[config.mk]
export PLATFORM = asap7
export DESIGN_NAME = lbist_ctrl_flat
export DESIGN_NICKNAME = d
export VERILOG_FILES = /design/src/rtl/lbist_pkg.sv /design/src/rtl/lbist_if.sv /design/src/rtl/lbist_misr.sv /design/src/rtl/lbist_ctrl.sv /design/src/flat_wrapper.sv
export SDC_FILE = /design/constraint.sdc
export NUM_CORES = 1
export LEC_CHECK = 0
export BUFFER_PORTS_ARGS = -buffer_cell BUFx4_ASAP7_75t_R
export CORE_ASPECT_RATIO = 1.5
export CORE_MARGIN = 1
export CORE_UTILIZATION = 44
export CORNER = WC
export DETAILED_ROUTE_END_ITERATION = 10
export SYNTH_ARGS = -nofsm -noshare
export SYNTH_HDL_FRONTEND = slang
export SYNTH_SLANG_ARGS = --single-unit
[constraint.sdc]
# times in ps, capacitances in fF
create_clock -name CK -period 1390 [get_ports CK]
set_input_delay 139 -clock CK [delete_from_list [all_inputs] [get_ports CK]]
set_output_delay 139 -clock CK [all_outputs]
set_load 0.5 [all_outputs]
[src/rtl/lbist_pkg.sv]
// lbist_pkg: shared types and constants for the logic-BIST sequencer.
// PRPG/MISR polynomials, seed and the sequencer state encoding.
package lbist_pkg;
    localparam int SIG_W = 16;
    localparam logic [SIG_W-1:0] LFSR_SEED = 16'hACE1;
    // taps at bits 0,2,3,5
    localparam logic [SIG_W-1:0] PRPG_TAPS = 16'h002D;
    localparam logic [SIG_W-1:0] MISR_POLY = 16'h1021;

    typedef enum logic [2:0] {
        S_IDLE,
        S_SHIFT,
        S_CAPTURE,
        S_UNLOAD,
        S_DONE
    } state_t;

    function automatic logic [SIG_W-1:0] prpg_step(
        input logic [SIG_W-1:0] p
    );
        return {^(p & PRPG_TAPS), p[SIG_W-1:1]};
    endfunction
endpackage

[src/rtl/lbist_if.sv]
// lbist_if: control and scan-chain signals of the BIST sequencer.
// master = test-access side, slave = sequencer.
interface lbist_if #(
    parameter int PAT_W = 16
);
    logic                       start;
    logic                       abort;
    logic [PAT_W-1:0]           num_pat;
    logic                       scan_so;
    logic                       scan_si;
    logic                       SE;
    logic                       test_ce;
    logic                       busy;
    logic                       done;
    logic [PAT_W-1:0]           pat_cnt;
    logic [lbist_pkg::SIG_W-1:0] signature;

    modport master (
        output start, abort, num_pat, scan_so,
        input  scan_si, SE, test_ce, busy, done,
        input  pat_cnt, signature
    );

    modport slave (
        input  start, abort, num_pat, scan_so,
        output scan_si, SE, test_ce, busy, done,
        output pat_cnt, signature
    );
endinterface

[src/rtl/lbist_misr.sv]
// lbist_misr: 16-bit multiple-input signature register, one input bit.
// clr has priority over en; contents hold when en is low.
module lbist_misr
    import lbist_pkg::*;
(
    input  logic             CK,
    input  logic             RN,
    input  logic             clr,
    input  logic             en,
    input  logic             din,
    output logic [SIG_W-1:0] sig
);
    logic [SIG_W-1:0] fold;

    assign fold = sig[SIG_W-1] ? MISR_POLY : '0;

    // compact one scan-out bit per enabled cycle
    always_ff @(posedge CK or negedge RN) begin
        if (!RN) begin
            sig <= '0;
        end else if (clr) begin
            sig <= '0;
        end else if (en) begin
            sig <= {sig[SIG_W-2:0], 1'b0} ^ fold
                 ^ {{(SIG_W-1){1'b0}}, din};
        end
    end
endmodule

[src/rtl/lbist_ctrl.sv]
// lbist_ctrl: load/capture/unload sequencer for one full-scan chain.
// Inline PRPG drives scan-in; scan-out is folded into lbist_misr.
module lbist_ctrl
    import lbist_pkg::*;
#(
    parameter int CHAIN_LEN = 64,
    parameter int CAP_CYC   = 1,
    parameter int PAT_W     = 16
) (
    input logic  CK,
    input logic  RN,
    lbist_if.slave bus
);
    localparam int SH_W = $clog2(CHAIN_LEN);
    localparam int CC_W = $clog2(CAP_CYC + 1);
    localparam logic [SH_W-1:0] SH_LAST = SH_W'(CHAIN_LEN - 1);
    localparam logic [CC_W-1:0] CC_LAST = CC_W'(CAP_CYC - 1);
    localparam logic [PAT_W-1:0] PAT_MAX = '1;

    state_t           state;
    logic [SIG_W-1:0] prpg;
    logic [SIG_W-1:0] prpg_nx;
    logic [SH_W-1:0]  shift_cnt;
    logic [CC_W-1:0]  cap_cnt;
    logic [PAT_W-1:0] num_q;
    logic [PAT_W-1:0] pat_cnt;
    logic [PAT_W-1:0] pat_inc;
    logic             first;
    logic             se_q;
    logic             ce_q;
    logic             busy_q;
    logic             done_q;
    logic             si_q;
    logic             misr_clr;
    logic             misr_en;

    assign prpg_nx = prpg_step(prpg);
    assign pat_inc = (pat_cnt == PAT_MAX) ? pat_cnt
                                          : pat_cnt + PAT_W'(1);

    // new session (even an empty one) wipes the old signature
    assign misr_clr = (state == S_IDLE) & bus.start & ~bus.abort;
    // first load shifts out unknown chain contents, so it is masked
    assign misr_en = ~bus.abort
                   & (((state == S_SHIFT) & ~first)
                   | (state == S_UNLOAD));

    assign bus.SE      = se_q;
    assign bus.test_ce = ce_q;
    assign bus.busy    = busy_q;
    assign bus.done    = done_q;
    assign bus.scan_si = si_q;
    assign bus.pat_cnt = pat_cnt;

    lbist_misr u_misr (
        .CK  (CK),
        .RN  (RN),
        .clr (misr_clr),
        .en  (misr_en),
        .din (bus.scan_so),
        .sig (bus.signature)
    );

    // session FSM with registered chain controls and PRPG
    always_ff @(posedge CK or negedge RN) begin
        if (!RN) begin
            state     <= S_IDLE;
            prpg      <= LFSR_SEED;
            shift_cnt <= '0;
            cap_cnt   <= '0;
            num_q     <= '0;
            pat_cnt   <= '0;
            first     <= 1'b1;
            se_q      <= 1'b0;
            ce_q      <= 1'b0;
            busy_q    <= 1'b0;
            done_q    <= 1'b0;
            si_q      <= 1'b0;
        end else if (bus.abort) begin
            state     <= S_IDLE;
            shift_cnt <= '0;
            cap_cnt   <= '0;
            se_q      <= 1'b0;
            ce_q      <= 1'b0;
            busy_q    <= 1'b0;
            done_q    <= 1'b0;
            si_q      <= 1'b0;
        end else begin
            unique case (state)
                S_IDLE: begin
                    done_q <= 1'b0;
                    if (bus.start) begin
                        pat_cnt <= '0;
                        if (bus.num_pat != '0) begin
                            state     <= S_SHIFT;
                            num_q     <= bus.num_pat;
                            prpg      <= LFSR_SEED;
                            shift_cnt <= '0;
                            cap_cnt   <= '0;
                            first     <= 1'b1;
                            se_q      <= 1'b1;
                            ce_q      <= 1'b1;
                            busy_q    <= 1'b1;
                            si_q      <= LFSR_SEED[0];
                        end else begin
                            state  <= S_DONE;
                            done_q <= 1'b1;
                        end
                    end
                end
                S_SHIFT: begin
                    prpg <= prpg_nx;
                    si_q <= prpg_nx[0];
                    if (shift_cnt == SH_LAST) begin
                        shift_cnt <= '0;
                        state     <= S_CAPTURE;
                        se_q      <= 1'b0;
                    end else begin
                        shift_cnt <= shift_cnt + SH_W'(1);
                    end
                end
                S_CAPTURE: begin
                    if (cap_cnt == CC_LAST) begin
                        cap_cnt <= '0;
                        pat_cnt <= pat_inc;
                        first   <= 1'b0;
                        se_q    <= 1'b1;
                        if (pat_inc == num_q) begin
                            state <= S_UNLOAD;
                        end else begin
                            state <= S_SHIFT;
                        end
                    end else begin
                        cap_cnt <= cap_cnt + CC_W'(1);
                    end
                end
                S_UNLOAD: begin
                    prpg <= prpg_nx;
                    if (shift_cnt == SH_LAST) begin
                        shift_cnt <= '0;
                        state     <= S_DONE;
                        se_q      <= 1'b0;
                        ce_q      <= 1'b0;
                        busy_q    <= 1'b0;
                        done_q    <= 1'b1;
                        si_q      <= 1'b0;
                    end else begin
                        shift_cnt <= shift_cnt + SH_W'(1);
                        si_q      <= prpg_nx[0];
                    end
                end
                S_DONE: begin
                    done_q <= 1'b0;
                    state  <= S_IDLE;
                end
                default: begin
                    state <= S_IDLE;
                end
            endcase
        end
    end
endmodule

[src/flat_wrapper.sv]
// flat-port wrapper written by rule: the top's interface ports become plain ports
module lbist_ctrl_flat import lbist_pkg::*;
#(
    parameter int CHAIN_LEN = 64,
    parameter int CAP_CYC   = 1,
    parameter int PAT_W     = 16
)
  (CK, RN, bus_start, bus_abort, bus_num_pat, bus_scan_so, bus_scan_si, bus_SE, bus_test_ce, bus_busy, bus_done, bus_pat_cnt, bus_signature);
  lbist_if #(.PAT_W(PAT_W)) bus_i ();
  input logic CK;
  input logic RN;
  input wire logic [$bits(bus_i.start)-1:0] bus_start;
  input wire logic [$bits(bus_i.abort)-1:0] bus_abort;
  input wire logic [$bits(bus_i.num_pat)-1:0] bus_num_pat;
  input wire logic [$bits(bus_i.scan_so)-1:0] bus_scan_so;
  output wire logic [$bits(bus_i.scan_si)-1:0] bus_scan_si;
  output wire logic [$bits(bus_i.SE)-1:0] bus_SE;
  output wire logic [$bits(bus_i.test_ce)-1:0] bus_test_ce;
  output wire logic [$bits(bus_i.busy)-1:0] bus_busy;
  output wire logic [$bits(bus_i.done)-1:0] bus_done;
  output wire logic [$bits(bus_i.pat_cnt)-1:0] bus_pat_cnt;
  output wire logic [$bits(bus_i.signature)-1:0] bus_signature;
  assign bus_i.start = bus_start;
  assign bus_i.abort = bus_abort;
  assign bus_i.num_pat = bus_num_pat;
  assign bus_i.scan_so = bus_scan_so;
  assign bus_scan_si = bus_i.scan_si;
  assign bus_SE = bus_i.SE;
  assign bus_test_ce = bus_i.test_ce;
  assign bus_busy = bus_i.busy;
  assign bus_done = bus_i.done;
  assign bus_pat_cnt = bus_i.pat_cnt;
  assign bus_signature = bus_i.signature;
  lbist_ctrl #(.CHAIN_LEN(CHAIN_LEN), .CAP_CYC(CAP_CYC), .PAT_W(PAT_W)) u_core (.CK(CK), .RN(RN), .bus(bus_i));
endmodule
==> results.md, run 1 <==
- The flow ran to the end, and the final reports show no timing, DRC or antenna violations.
- The depth of the CTS H-tree is 3.
- The number of hold buffers added after CTS was 0.
- Relative to the synthesized area, the layout overhead comes to 16.5%.
- The register-to-register setup slack is 674 ps.
- After detailed routing, the number of vias per cell comes to 6.72.
- The total area of sequential cells is 29.6 um^2.
- The antenna cell count is 0.
- TritonCTS built the clock tree.
- Data on the critical path arrives at its endpoint at 782 ps.
- By instance count, the cell type seen most on the critical path is NOR2x1.
- In this design, the largest share of critical-path delay is due to simple AND/OR/NAND/NOR gates.
- For the worst setup path, the data required time is 1456 ps.
- The most common cell in the synthesized netlist is DFFASRHQNx1.
- For this design, the sink count on the clock tree is 78.
- The post-synthesis instance total is 467.
- The clock-pin transition on the worst setup and hold timing paths is 35 ps.
- The fraction of layout cells with a size suffix above 1 is 25.3%.
- The total overflow left after global routing is 0.
- The routability congestion estimate is 0.521.
- Global routing used 8.52% of the available tracks across all layers.
- After clock tree synthesis, the repair step resized 0 gates.
- The worst IR drop on VDD is 0.455 mV.
- The cell at the root of the clock tree is BUFx4.
- After legalization and detailed placement, the total HPWL measured 1.05 mm.
- The most frequently used flop master after synthesis is DFFASRHQNx1.
- Of the total power, combinational logic draws 27.8%.
- The clock tree buffer depth is 2.
- The worst path needs 716 ps of the cycle, external delays included.
- In the post-synthesis netlist, the biggest area contributors are DFFASRHQNx1 (44%), AO21x1 (5.4%), OAI22x1 (4.8%).
- Summing over every cut layer, the via total after detailed routing is 4614.
- The detail route stage leaves a number of antenna-violating nets equal to 0.
- The signal on the critical path passes through NAND2x1, NOR2x1, NAND2x1, AO21x1, NOR2x1, BUFx2, NOR2x1, AO21x1.
- In this run the power density over the cells is 1600 nW/um^2.
- Of the total power, registers draw 44.5%.
- Along the worst path, the maximum fanout reaches 17.
- The max-slew violation total from the final report came to 0.
- The achievable frequency is 1400 MHz.
- The clock latency on the worst-skew pair is 93 ps.
- The top layer reached by signal wires is M5.
- After synthesis, the most frequently instantiated cells are DFFASRHQNx1 (78), INVx1 (66), AO21x1 (41).
- The area of the die is 206 um^2.
- Summed over all layers, the routed wires come to 1.39 mm.
- The synthesized area is 66.8 um^2.
- The number of setup violations in the final report is 0.
- The master of the slowest instance on the critical path is DFFASRHQNx1.
- Once the floorplan was initialized, standard cells occupied 45.0% of the core.
- The number of core rows is 55.
- The first-iteration detailed-routing DRC count is 99.
- The largest single stage delay on the critical path is 150 ps.
- The critical path buffer and inverter count is 1.
- Across the routed clock network, the largest skew measured is 6.05 ps.
- STA classifies the critical path endpoint as a register.
- The number of buffers inserted during clock tree synthesis is 9.
- The worst relative slew slack is 32.6%.
- The leakage power figure is 837 nW.
- The endpoint identified for the worst register-to-register timing path is u_core.num_q[2].
- Entering global routing, the biggest net connects 53 pins.
- The analysis attributes to net switching a power of 0.0000421 W.
- Detailed routing placed a total of 792 um of wire on M3.
- The number of buffer cells added on primary ports is 57.
- Cells fill 52.4% of the core in the end.
- The multi-input combinational cell area is 30.9 um^2.
- In this run switching power makes up 33.8% of total power.
- After detailed routing, the wire length on M2 is 480 um.
- The synthesized design devotes to its leading area cell type 44.3% of total area.
- The clock network accounts for 27.7% of the total power.
- The floorplan step set the die width to 12.1 um.
- The kind of critical path is register to register.
- The post-synthesis sequential element count is 78.
- The final critical path takes up 51.5% of the cycle.
- 58 I/O pins were placed.
- The kind of start point of the critical path is a register.
- The synthesized area per cell is 0.143 um^2.
- The wire length of the first global-routing pass is 2.23 mm.
- The path type of the worst min-delay path is input port to async pin.
- The total core area is 148 um^2.
- Summing the sequential cell areas from Yosys gives 44.3% of the chip area.
- Counting cells, the worst reg-to-reg path comes to 8.
- For the final routed database, the setup TNS stands at 0 ps.
- The final routed wire length divided by cell count is 2.03 um.
- The first detailed-routing pass ran for 4 iterations.
- The floorplan step set the die height to 17.1 um.
- The number of remaining DRC errors is 0.
- The number of post-CTS setup repair buffers is 0.
- The count of max-cap constraint violations is 0.
- The number of warnings printed during yosys synthesis is 1.
- The startpoint of the worst-slack reg-to-reg timing path is u_core.state[2].
- The synthesized design spends more area on one cell type than any other, namely DFFASRHQNx1.
- The worst hold slack is 78.5 ps.
- Setup repair after global routing left no endpoint under its margin.
- Cell internal power was estimated by the tool at 0.0000816 W.
- The fill cell instance count of the final layout is 851.
- For the pin with the worst max-slew slack, the measured transition is 216 ps.
- The number of global-route vias before repair is 4387.
- The proportion of register bits with asynchronous set or reset after synthesis is 100%.
- The total count of hold-check failures in the final report is 0.
- The count of cell types in the netlist is 40.
- After detailed routing, the M4 layer carries 64 um of wire.
- In the final design database the tool counted 593 nets.
[power by group through the flow]
stage / registers, W / logic [W] / clock network (W)
floorplan: 0.0000549 / 0.0000290 / 0
global placement: 0.0000564 / 0.0000343 / 0
detailed placement: 0.0000565 / 0.0000346 / 0
CTS: 0.0000554 / 0.0000348 / 0.0000351
global route: 0.0000560 / 0.0000367 / 0.0000369
finish: 0.0000554 / 0.0000346 / 0.0000345
[per-stage QoR]
step	total power, W	instance area (um^2)	cells	worst slack [ps]
after CTS	0.000125	77.8	687	670
after global placement	0.0000907	76.0	671	681
after detailed placement	0.0000911	76.0	671	672
after global routing	0.000130	77.8	687	633
after floorplan	0.0000840	70.1	544	815
final	0.000125	77.8	687	674
[cell usage in the layout, fill, tap and decap left out, types with 10 or more instances in the layout]
cell,count
DFFASRHQNx1,78
TIEHIx1,78
INVx1,66
BUFx4,66
AO21x1,41
NOR2x1,30
OAI22x1,22
OR3x1,17
AND3x1,16
NAND2x1,15
OA211x2,15
OA21x2,14
AND2x2,13
OAI21x1,11
AO32x1,11
AOI22x1,10
[flip-flops by register name, indices dropped and copies added, names as in the netlist]
register,cells
u_core.bus.SE,1
u_core.bus.done,1
u_core.bus.pat_cnt,16
u_core.bus.scan_si,1
u_core.bus.test_ce,1
u_core.first,1
u_core.num_q,16
u_core.prpg,16
u_core.shift_cnt,6
u_core.state,3
u_core.u_misr.sig,16
[cells by family after synthesis]
family	synth area share, %
compound gates	24.7
xor+xnor	3.91
buf+inv	9.37
flops	44.3
other cells	0.0655
simple gates	17.7
[routing by layer]
layer  global-route usage [%]  vias to the layer above
M7                          0                        -
M1                          -                     1730
M5                       2.82                        0
M4                       1.89                       57
M6                          0                        0
M3                       19.7                      178
M2                       16.8                     2649
[worst max-delay path by stage]
stage,from,to,slack [ps],depth (start not counted)
after floorplan,u_core.bus.pat_cnt[4],u_core.state[1],815,9
after global routing,u_core.state[2],u_core.num_q[5],633,8
after CTS,u_core.state[2],u_core.num_q[5],670,8
after detailed placement,u_core.state[2],u_core.num_q[5],672,8
after global placement,u_core.state[2],u_core.num_q[5],681,8
final,u_core.state[2],u_core.num_q[2],674,8
[final cells by class]
cell class,instances,share of cell area [%]
clock buffer,14,2.08
tie,78,4.39
inverter,66,3.71
clock inverter,2,0.206
sequential,78,38.0
tap,110,4.12
multi-input combinational,279,39.7
timing repair buffer,60,7.76
Power figures use the tool's default switching activity.
==> run 2: changes to the inputs <==
Settings changed: PLACE_DENSITY set to 0.67.
Clock period 1390 ps to 650 ps, I/O delays scaled along.
==> run 2 against run 1 <==
Sequential share of layout area fell by 0.67 points. Fmax increased by 19%. Worst setup slack worse by 630 ps. Critical path depth fell by 1. Worst hold slack got worse by 69 ps. Routed wire length increased by 1.4%. Cell count grew 2.9%. Critical path type unchanged. Highest routed layer unchanged.
==> results.md, run 2 (synthesis results as in run 1) <==
- The post-detailed-route via-to-cell ratio is 6.78.
- The first-iteration detailed-routing DRC count is 140.
- The setup check on the worst reg-to-reg path leaves a slack of 48 ps.
- The quantity of hold-fixing buffers added after cts is 0.
- The number of cells traversed by the worst register-to-register path is 7.
- Data on the critical path is required at its endpoint by 716 ps.
- The fraction of layout cells with a size suffix above 1 is 27.8%.
- The endpoint of the worst hold-timing path is u_core.num_q[9].
- No sink is reached through more buffers than the 2 on the longest clock path.
- In this run the number of H-tree levels came out at 3.
- The worst hold slack is 9.69 ps.
- The worst setup path is launched from a register.
- For this run, the post-layout net count is 613.
- Measured on the finished design, the core utilization comes to 53.4%.
- Tracing the worst setup path back leads to its startpoint at u_core.bus.pat_cnt[4].
- After clock tree synthesis, the clock-pin slew on the worst setup and hold paths is 38 ps.
- The number of optimization iterations in the first detailed-route pass is 4.
- The boundary pin count is 58.
- Once the floorplan was initialized, standard cells occupied 45.0% of the core.
- The die is 17.1 um tall.
- Compared with the post-synthesis result, the final layout area differs by 18.6%.
- The number of buffers inserted during clock tree synthesis is 9.
- The power after layout is 0.000264 W.
- The top cell types in the final layout, fill and taps aside, are DFFASRHQNx1 (78), TIEHIx1 (78), INVx1 (66), BUFx4 (66), AO21x1 (41).
- The startpoint identified for the worst hold timing path is bus_num_pat[9].
- The total core area is 148 um^2.
- The fill cell instance count of the final layout is 823.
- The die is 12.1 um wide.
- After detailed placement, the total cell area comes to 77.5 um^2.
- The total number of vias is 4792.
- The clock sink total is 78.
- The power density over the cells is 3330 nW/um^2.
- The max-slew violation total from the final report is 0.
- Timing would allow up to 1660 MHz.
- At the pin with the least slew margin, the transition time is 229 ps.
- The post-route clock skew is 6.21 ps.
- The critical path contains buffers and inverters numbering 0 combined.
- The slowest stage of the critical path is the OR5x2 cell.
- Among the stages of the critical path, the cell type that occurs most often is AND5x1.
- The die covers 206 um^2.
- STA classifies the critical path endpoint as a register.
- The number of post-CTS setup repair buffers is 0.
- Global routing used 8.62% of the available tracks.
- The run finished with clean final reports.
- The endpoint identified for the worst register-to-register timing path is u_core.state[1].
- Entering global routing, the biggest net connects 58 pins.
- The worst IR drop on VDD is 1.24 mV.
- Of all nets on the critical path, the largest fanout is 10.
- The largest stage delay on the critical path is 124 ps.
- The final design instance area without fill is 79.2 um^2.
- The post-detailed-route count of antenna-violating nets is 0.
- The number of resized instances in the post-cts repair step is 0.
- The total area of sequential cells is 29.6 um^2.
- For the worst-skew pair, the clock arrives at the later sink with an insertion delay of 93 ps.
- In the final layout, the multi-input gates occupy 30.9 um^2.
- The number of global-route vias before repair was 4525.
- Dividing the detail-routed wire length by the instance count gives 2.00 um.
- The family of cells with the greatest summed delay on the critical path is simple AND/OR/NAND/NOR gates.
- The min-delay analysis places its worst path in the category input port to register.
- STA puts the critical path data arrival time at 668 ps.
- Global routing finished with a remaining overflow of 0.
- The critical path goes through OR5x2, OR4x1, OA21x2, XNOR2x2, AND5x1, AND5x1, AO21x2.
- The worst hold path cell count is 2.
- The cell at the root of the clock tree is BUFx4.
- The detailed-route wire length is 1.41 mm.
- Setup repair after global routing left no endpoint under its margin.
- The number of setup violations in the final report is 0.
- After legalization and detailed placement, the total HPWL measured 1.09 mm.
- The number of buffer cells added on primary ports is 57.
- The number of core rows is 55.
- The total count of hold-check failures in the final report is 0.
- The clock period minus worst slack is 602 ps.
- Measured against its own limit, the worst slew margin works out to 28.3%.
- At the end of routability-driven placement, the weighted congestion stood at 0.535.
- The repair_antennas step left the layout with diodes totalling 0.
- The wire length of the first global-routing pass is 2.27 mm.
- The kind of critical path is register to register.
- The post-route clock period utilization is 92.6%.
- TritonCTS built the clock tree.
- The number of remaining DRC errors is 0.
- The startpoint of the worst-slack reg-to-reg timing path is u_core.bus.pat_cnt[4].
- In the final timing run, aggregate negative setup slack is 0 ps.
- The count of max-cap constraint violations is 0.
- The leakage power figure is 867 nW.
run 2: metal layers:
| metal | vias up | part of all wire [%] | wire length [um] | GRT usage [%] |
|---|---|---|---|---|
| M5 | 0 | 3.7 | 52 | 2.86 |
| M7 | - | 0 | 0 | 0 |
| M6 | 0 | 0 | 0 | 0 |
| M3 | 283 | 59 | 827 | 20.4 |
| M2 | 2684 | 31 | 437 | 16.6 |
| M4 | 54 | 6.6 | 93 | 1.64 |
| M1 | 1771 | - | - | - |
run 2: worst max-delay path by stage:
stage,endpoint,slack (ps),depth (start not counted)
2_1_floorplan,u_core.state[1],75,9
3_3_place_gp,u_core.state[1],59,7
3_5_place_dp,u_core.state[1],57,7
4_1_cts,u_core.state[1],49,7
5_1_grt,u_core.state[1],33,7
6_report,u_core.state[1],48,7
run 2: area by class of cell:
class | instances | share of cell area [%]
Inverter | 66 | 3.65
Tap cell | 110 | 4.05
Timing Repair Buffer | 80 | 9.46
Clock buffer | 12 | 1.73
Clock inverter | 4 | 0.442
Multi-Input combinational cell | 279 | 39.0
Tie cell | 78 | 4.31
Sequential cell | 78 | 37.3
run 2: worst register-to-register path: cells and delay by family (launching register included):
| kind | cells | stage delay (ps) |
|---|---|---|
| XOR/XNOR | 1 | 44 |
| AO/OA/AOI/OAI | 2 | 84 |
| AND/OR/NAND/NOR | 4 | 348 |
| flip-flops | 1 | 99 |
run 2: report_power, final:
group	leakage [nW]	switching (W)	internal (W)
logic	675	0.0000355	0.0000379
clock network	29.0	0.0000394	0.0000322
registers	163	0.0000173	0.000101
run 2: stage by stage:
| stage | worst slack [ps] | std cells |
|---|---|---|
| global placement | 59.2 | 691 |
| floorplan | 75.0 | 544 |
| global route | 32.8 | 707 |
| finish | 48.0 | 707 |
| CTS | 48.5 | 707 |
| detailed placement | 56.7 | 691 |
==> run 3: changes to the inputs <==
--- a/config.mk
+++ b/config.mk
@@ -6,5 +6,4 @@
 export NUM_CORES = 1
 export LEC_CHECK = 0
-export BUFFER_PORTS_ARGS = -buffer_cell BUFx4_ASAP7_75t_R
 export CORE_ASPECT_RATIO = 1.5
 export CORE_MARGIN = 1
@@ -12,5 +11,5 @@
 export CORNER = WC
 export DETAILED_ROUTE_END_ITERATION = 10
-export PLACE_DENSITY = 0.67
+export DONT_BUFFER_PORTS = 1
 export SYNTH_ARGS = -nofsm -noshare
 export SYNTH_HDL_FRONTEND = slang
==> constraint.sdc (replaced) <==
# times in ps, capacitances in fF
create_clock -name CK -period 650 [get_ports CK]
set_input_delay 130 -clock CK [delete_from_list [all_inputs] [get_ports CK]]
set_output_delay 130 -clock CK [all_outputs]
set_load 0.5 [all_outputs]
==> run 3 against run 2 <==
Clock power shrank 2.8%. Non-clock buffer count shrank 51. Via count shrank 4.2%. Register-to-register slack gained 13 ps. Final area shrank 6.3%. Utilization shrank 3.4 points. Highest routed layer unchanged.
==> results.md, run 3 (synthesis results as in run 1) <==
- Compared with the post-synthesis result, the final layout area differs by 11.2%.
- Setup violations remaining at the end of the flow were counted as 0.
- The data required time at the worst endpoint is 718 ps.
- The fraction of layout cells with a size suffix above 1 is 21.1%.
- The worst IR drop on VDD is 1.17 mV.
- The number of cells on the worst reg-to-reg path is 8.
- The clock period minus worst slack is 589 ps.
- The detailed router placed 4591 vias in this run.
- The startpoint of the worst-slack reg-to-reg timing path is u_core.bus.pat_cnt[4].
- The final routed wire length divided by cell count is 2.18 um.
- The max-slew violation total from the final report was 0.
- During I/O placement, the number of pins put on the boundary was 58.
- The first global-routing pass estimated 2.25 mm of wire.
- CTS placed an instance of BUFx4 at the clock tree root.
- The kind of start point of the critical path is a register.
- The H-tree generated during clock tree synthesis spans 3 levels.
- The post-route clock skew is 7.48 ps.
- The clock tree from TritonCTS is built.
- The top cell types in the final layout, fill and taps aside, are DFFASRHQNx1 (78), TIEHIx1 (78), INVx1 (66), AO21x1 (41), NOR2x1 (30).
- Buffers inserted during clock tree synthesis total 9.
- The area of the die is 206 um^2.
- STA puts the critical path data arrival time at 657 ps.
- Clock-pin slew was measured on the worst setup and hold paths at 43 ps.
- The hold path startpoint is bus_num_pat[8].
- Measured along the y axis, the die boundary spans 17.1 um.
- Global routing used 16.4% of the available M2 tracks.
- The number of buffer cells added on primary ports is 0.
- The worst pin sits at a relative slew slack of 33.2%.
- After detailed routing, the total wire length is 1.43 mm.
- The number of nets in the finished design is 562.
- The initial utilization of the core area, before any placement, comes to 45.0%.
- The clock tree buffer depth is 2.
- The die outline width is 12.1 um.
- At the pin with the least slew margin, the transition time is 214 ps.
- Detailed placement finished with a half-perimeter wire length of 1.07 mm.
- Power spread over the standard cell area amounts to 3450 nW/um^2.
- The post-detailed-route via-to-cell ratio is 7.00.
- The setup path with the least slack is of type register to register.
- The clock sink total is 78.
- The busiest layer in global routing is M3.
- Global routing finished with a remaining overflow of 0.
- The post-route clock period utilization is 90.6%.
- The antenna cell count is 0.
- The global-route track usage on M4 is 2.14%.
- The worst hold path cell count is 1.
- The first-iteration detailed-routing DRC count is 81.
- Global routing used 19.4% of the available M3 tracks.
- The layout has 809 filler cells.
- The endpoint of the worst hold-timing path is u_core.num_q[8].
- The total count of hold-check failures in the final report is 0.
- The clock latency on the worst-skew pair is 96 ps.
- The number of optimization iterations in the first detailed-route pass is 3.
- The kind of capture point of the worst setup path is a register.
- The sequential cells in the finished layout cover a total of 29.6 um^2.
- The count of max-cap constraint violations is 0.
- The leakage power figure is 699 nW.
- The register-to-register setup slack is 61 ps.
- The routability congestion estimate is 0.540.
- The terminus of the critical flop-to-flop path is u_core.state[1].
- The post-detailed-route count of antenna-violating nets is 0.
- Setup repair after global routing left no endpoint under its margin.
- The setup TNS is 0 ps.
- The global-route usage over all layers is 8.62%.
- The maximum net fanout on the critical path is 9.
- The pin count of the biggest net entering global routing is 53.
- The run finished with clean final reports.
- The achievable frequency is 1700 MHz.
- The path type of the worst min-delay path is input port to register.
- The multi-input combinational cell area is 30.9 um^2.
- The number of global-route vias before repair came to 4350.
- The number of remaining DRC errors is 0.
- Row generation in the floorplan step produced 55 rows.
- The total core area is 148 um^2.
- The power after layout is 0.000256 W.
==> run 3: cell count changes in the layout (fill, tap and decap cells not counted) <==
cell	before	now
CKINVDCx6p67	0	1
BUFx2	24	28
BUFx4	66	9
CKINVDCx5p33	0	1
BUFx10	1	0
INVx4	2	3
==> run 3: metal layers <==
layer  wire [um]  up-vias  share of wire (%)
M3           770      265                 54
M7             0        -                  0
M2           459     2585                 32
M4           101       73                7.1
M1             -     1668                  -
M6             0        0                  0
M5            96        0                6.7
==> run 3: worst max-delay path, cell delays in order (launching register included) <==
cell	delay, ps
DFFASRHQNx1	99
OR5x2	126
BUFx2	62
OA21x2	42
OA21x2	41
XNOR2x2	44
AND5x1	60
AND5x1	55
AO21x2	32
==> run 3: metrics by stage <==
step	hold WS, ps	setup WS, ps	cells	utilization [%]	instance area (um^2)
after floorplan	79.7	75.0	544	-	70.1
after global placement	84.6	74.6	638	48.5	72.0
after detailed placement	85.3	70.0	638	48.5	72.0
after CTS	31.4	63.0	656	50.0	74.2
after global routing	26.2	52.5	656	50.0	74.2
final	32.3	60.9	656	50.0	74.2
==> run 3: final cells by class <==
class / count / area share [%]
tie cells: 78 / 4.60
clock inverters: 7 / 1.49
flip-flops and latches: 78 / 39.8
well taps: 110 / 4.32
repair buffers: 29 / 2.99
clock buffers: 9 / 1.24
multi-input cells: 279 / 41.6
inverters: 66 / 3.89
==> run 3: worst max path at each step <==
| stage | from | end | slack, ps | cells past startpoint |
|---|---|---|---|---|
| finish | u_core.bus.pat_cnt[4] | u_core.state[1] | 61 | 8 |
| global route | u_core.bus.pat_cnt[4] | u_core.state[1] | 52 | 8 |
| CTS | u_core.bus.pat_cnt[4] | u_core.state[1] | 63 | 8 |
| detailed placement | u_core.bus.pat_cnt[4] | u_core.state[1] | 70 | 8 |
| global placement | u_core.bus.pat_cnt[4] | u_core.state[1] | 75 | 8 |
| floorplan | u_core.bus.pat_cnt[4] | u_core.state[1] | 75 | 9 |
==> run 3: where the power goes <==
| part | leakage [nW] | total (W) | switching (W) | internal, W |
|---|---|---|---|---|
| combinational | 509 | 0.0000685 | 0.0000336 | 0.0000344 |
| sequential | 163 | 0.000118 | 0.0000173 | 0.000101 |
| clock | 26.2 | 0.0000696 | 0.0000447 | 0.0000249 |
==> run 3: repair_timing <==
item | in CTS | in global routing
hold buffers | 2 | 0
setup buffers | 0 | 0
endpoints found under the hold margin | 52 | 0
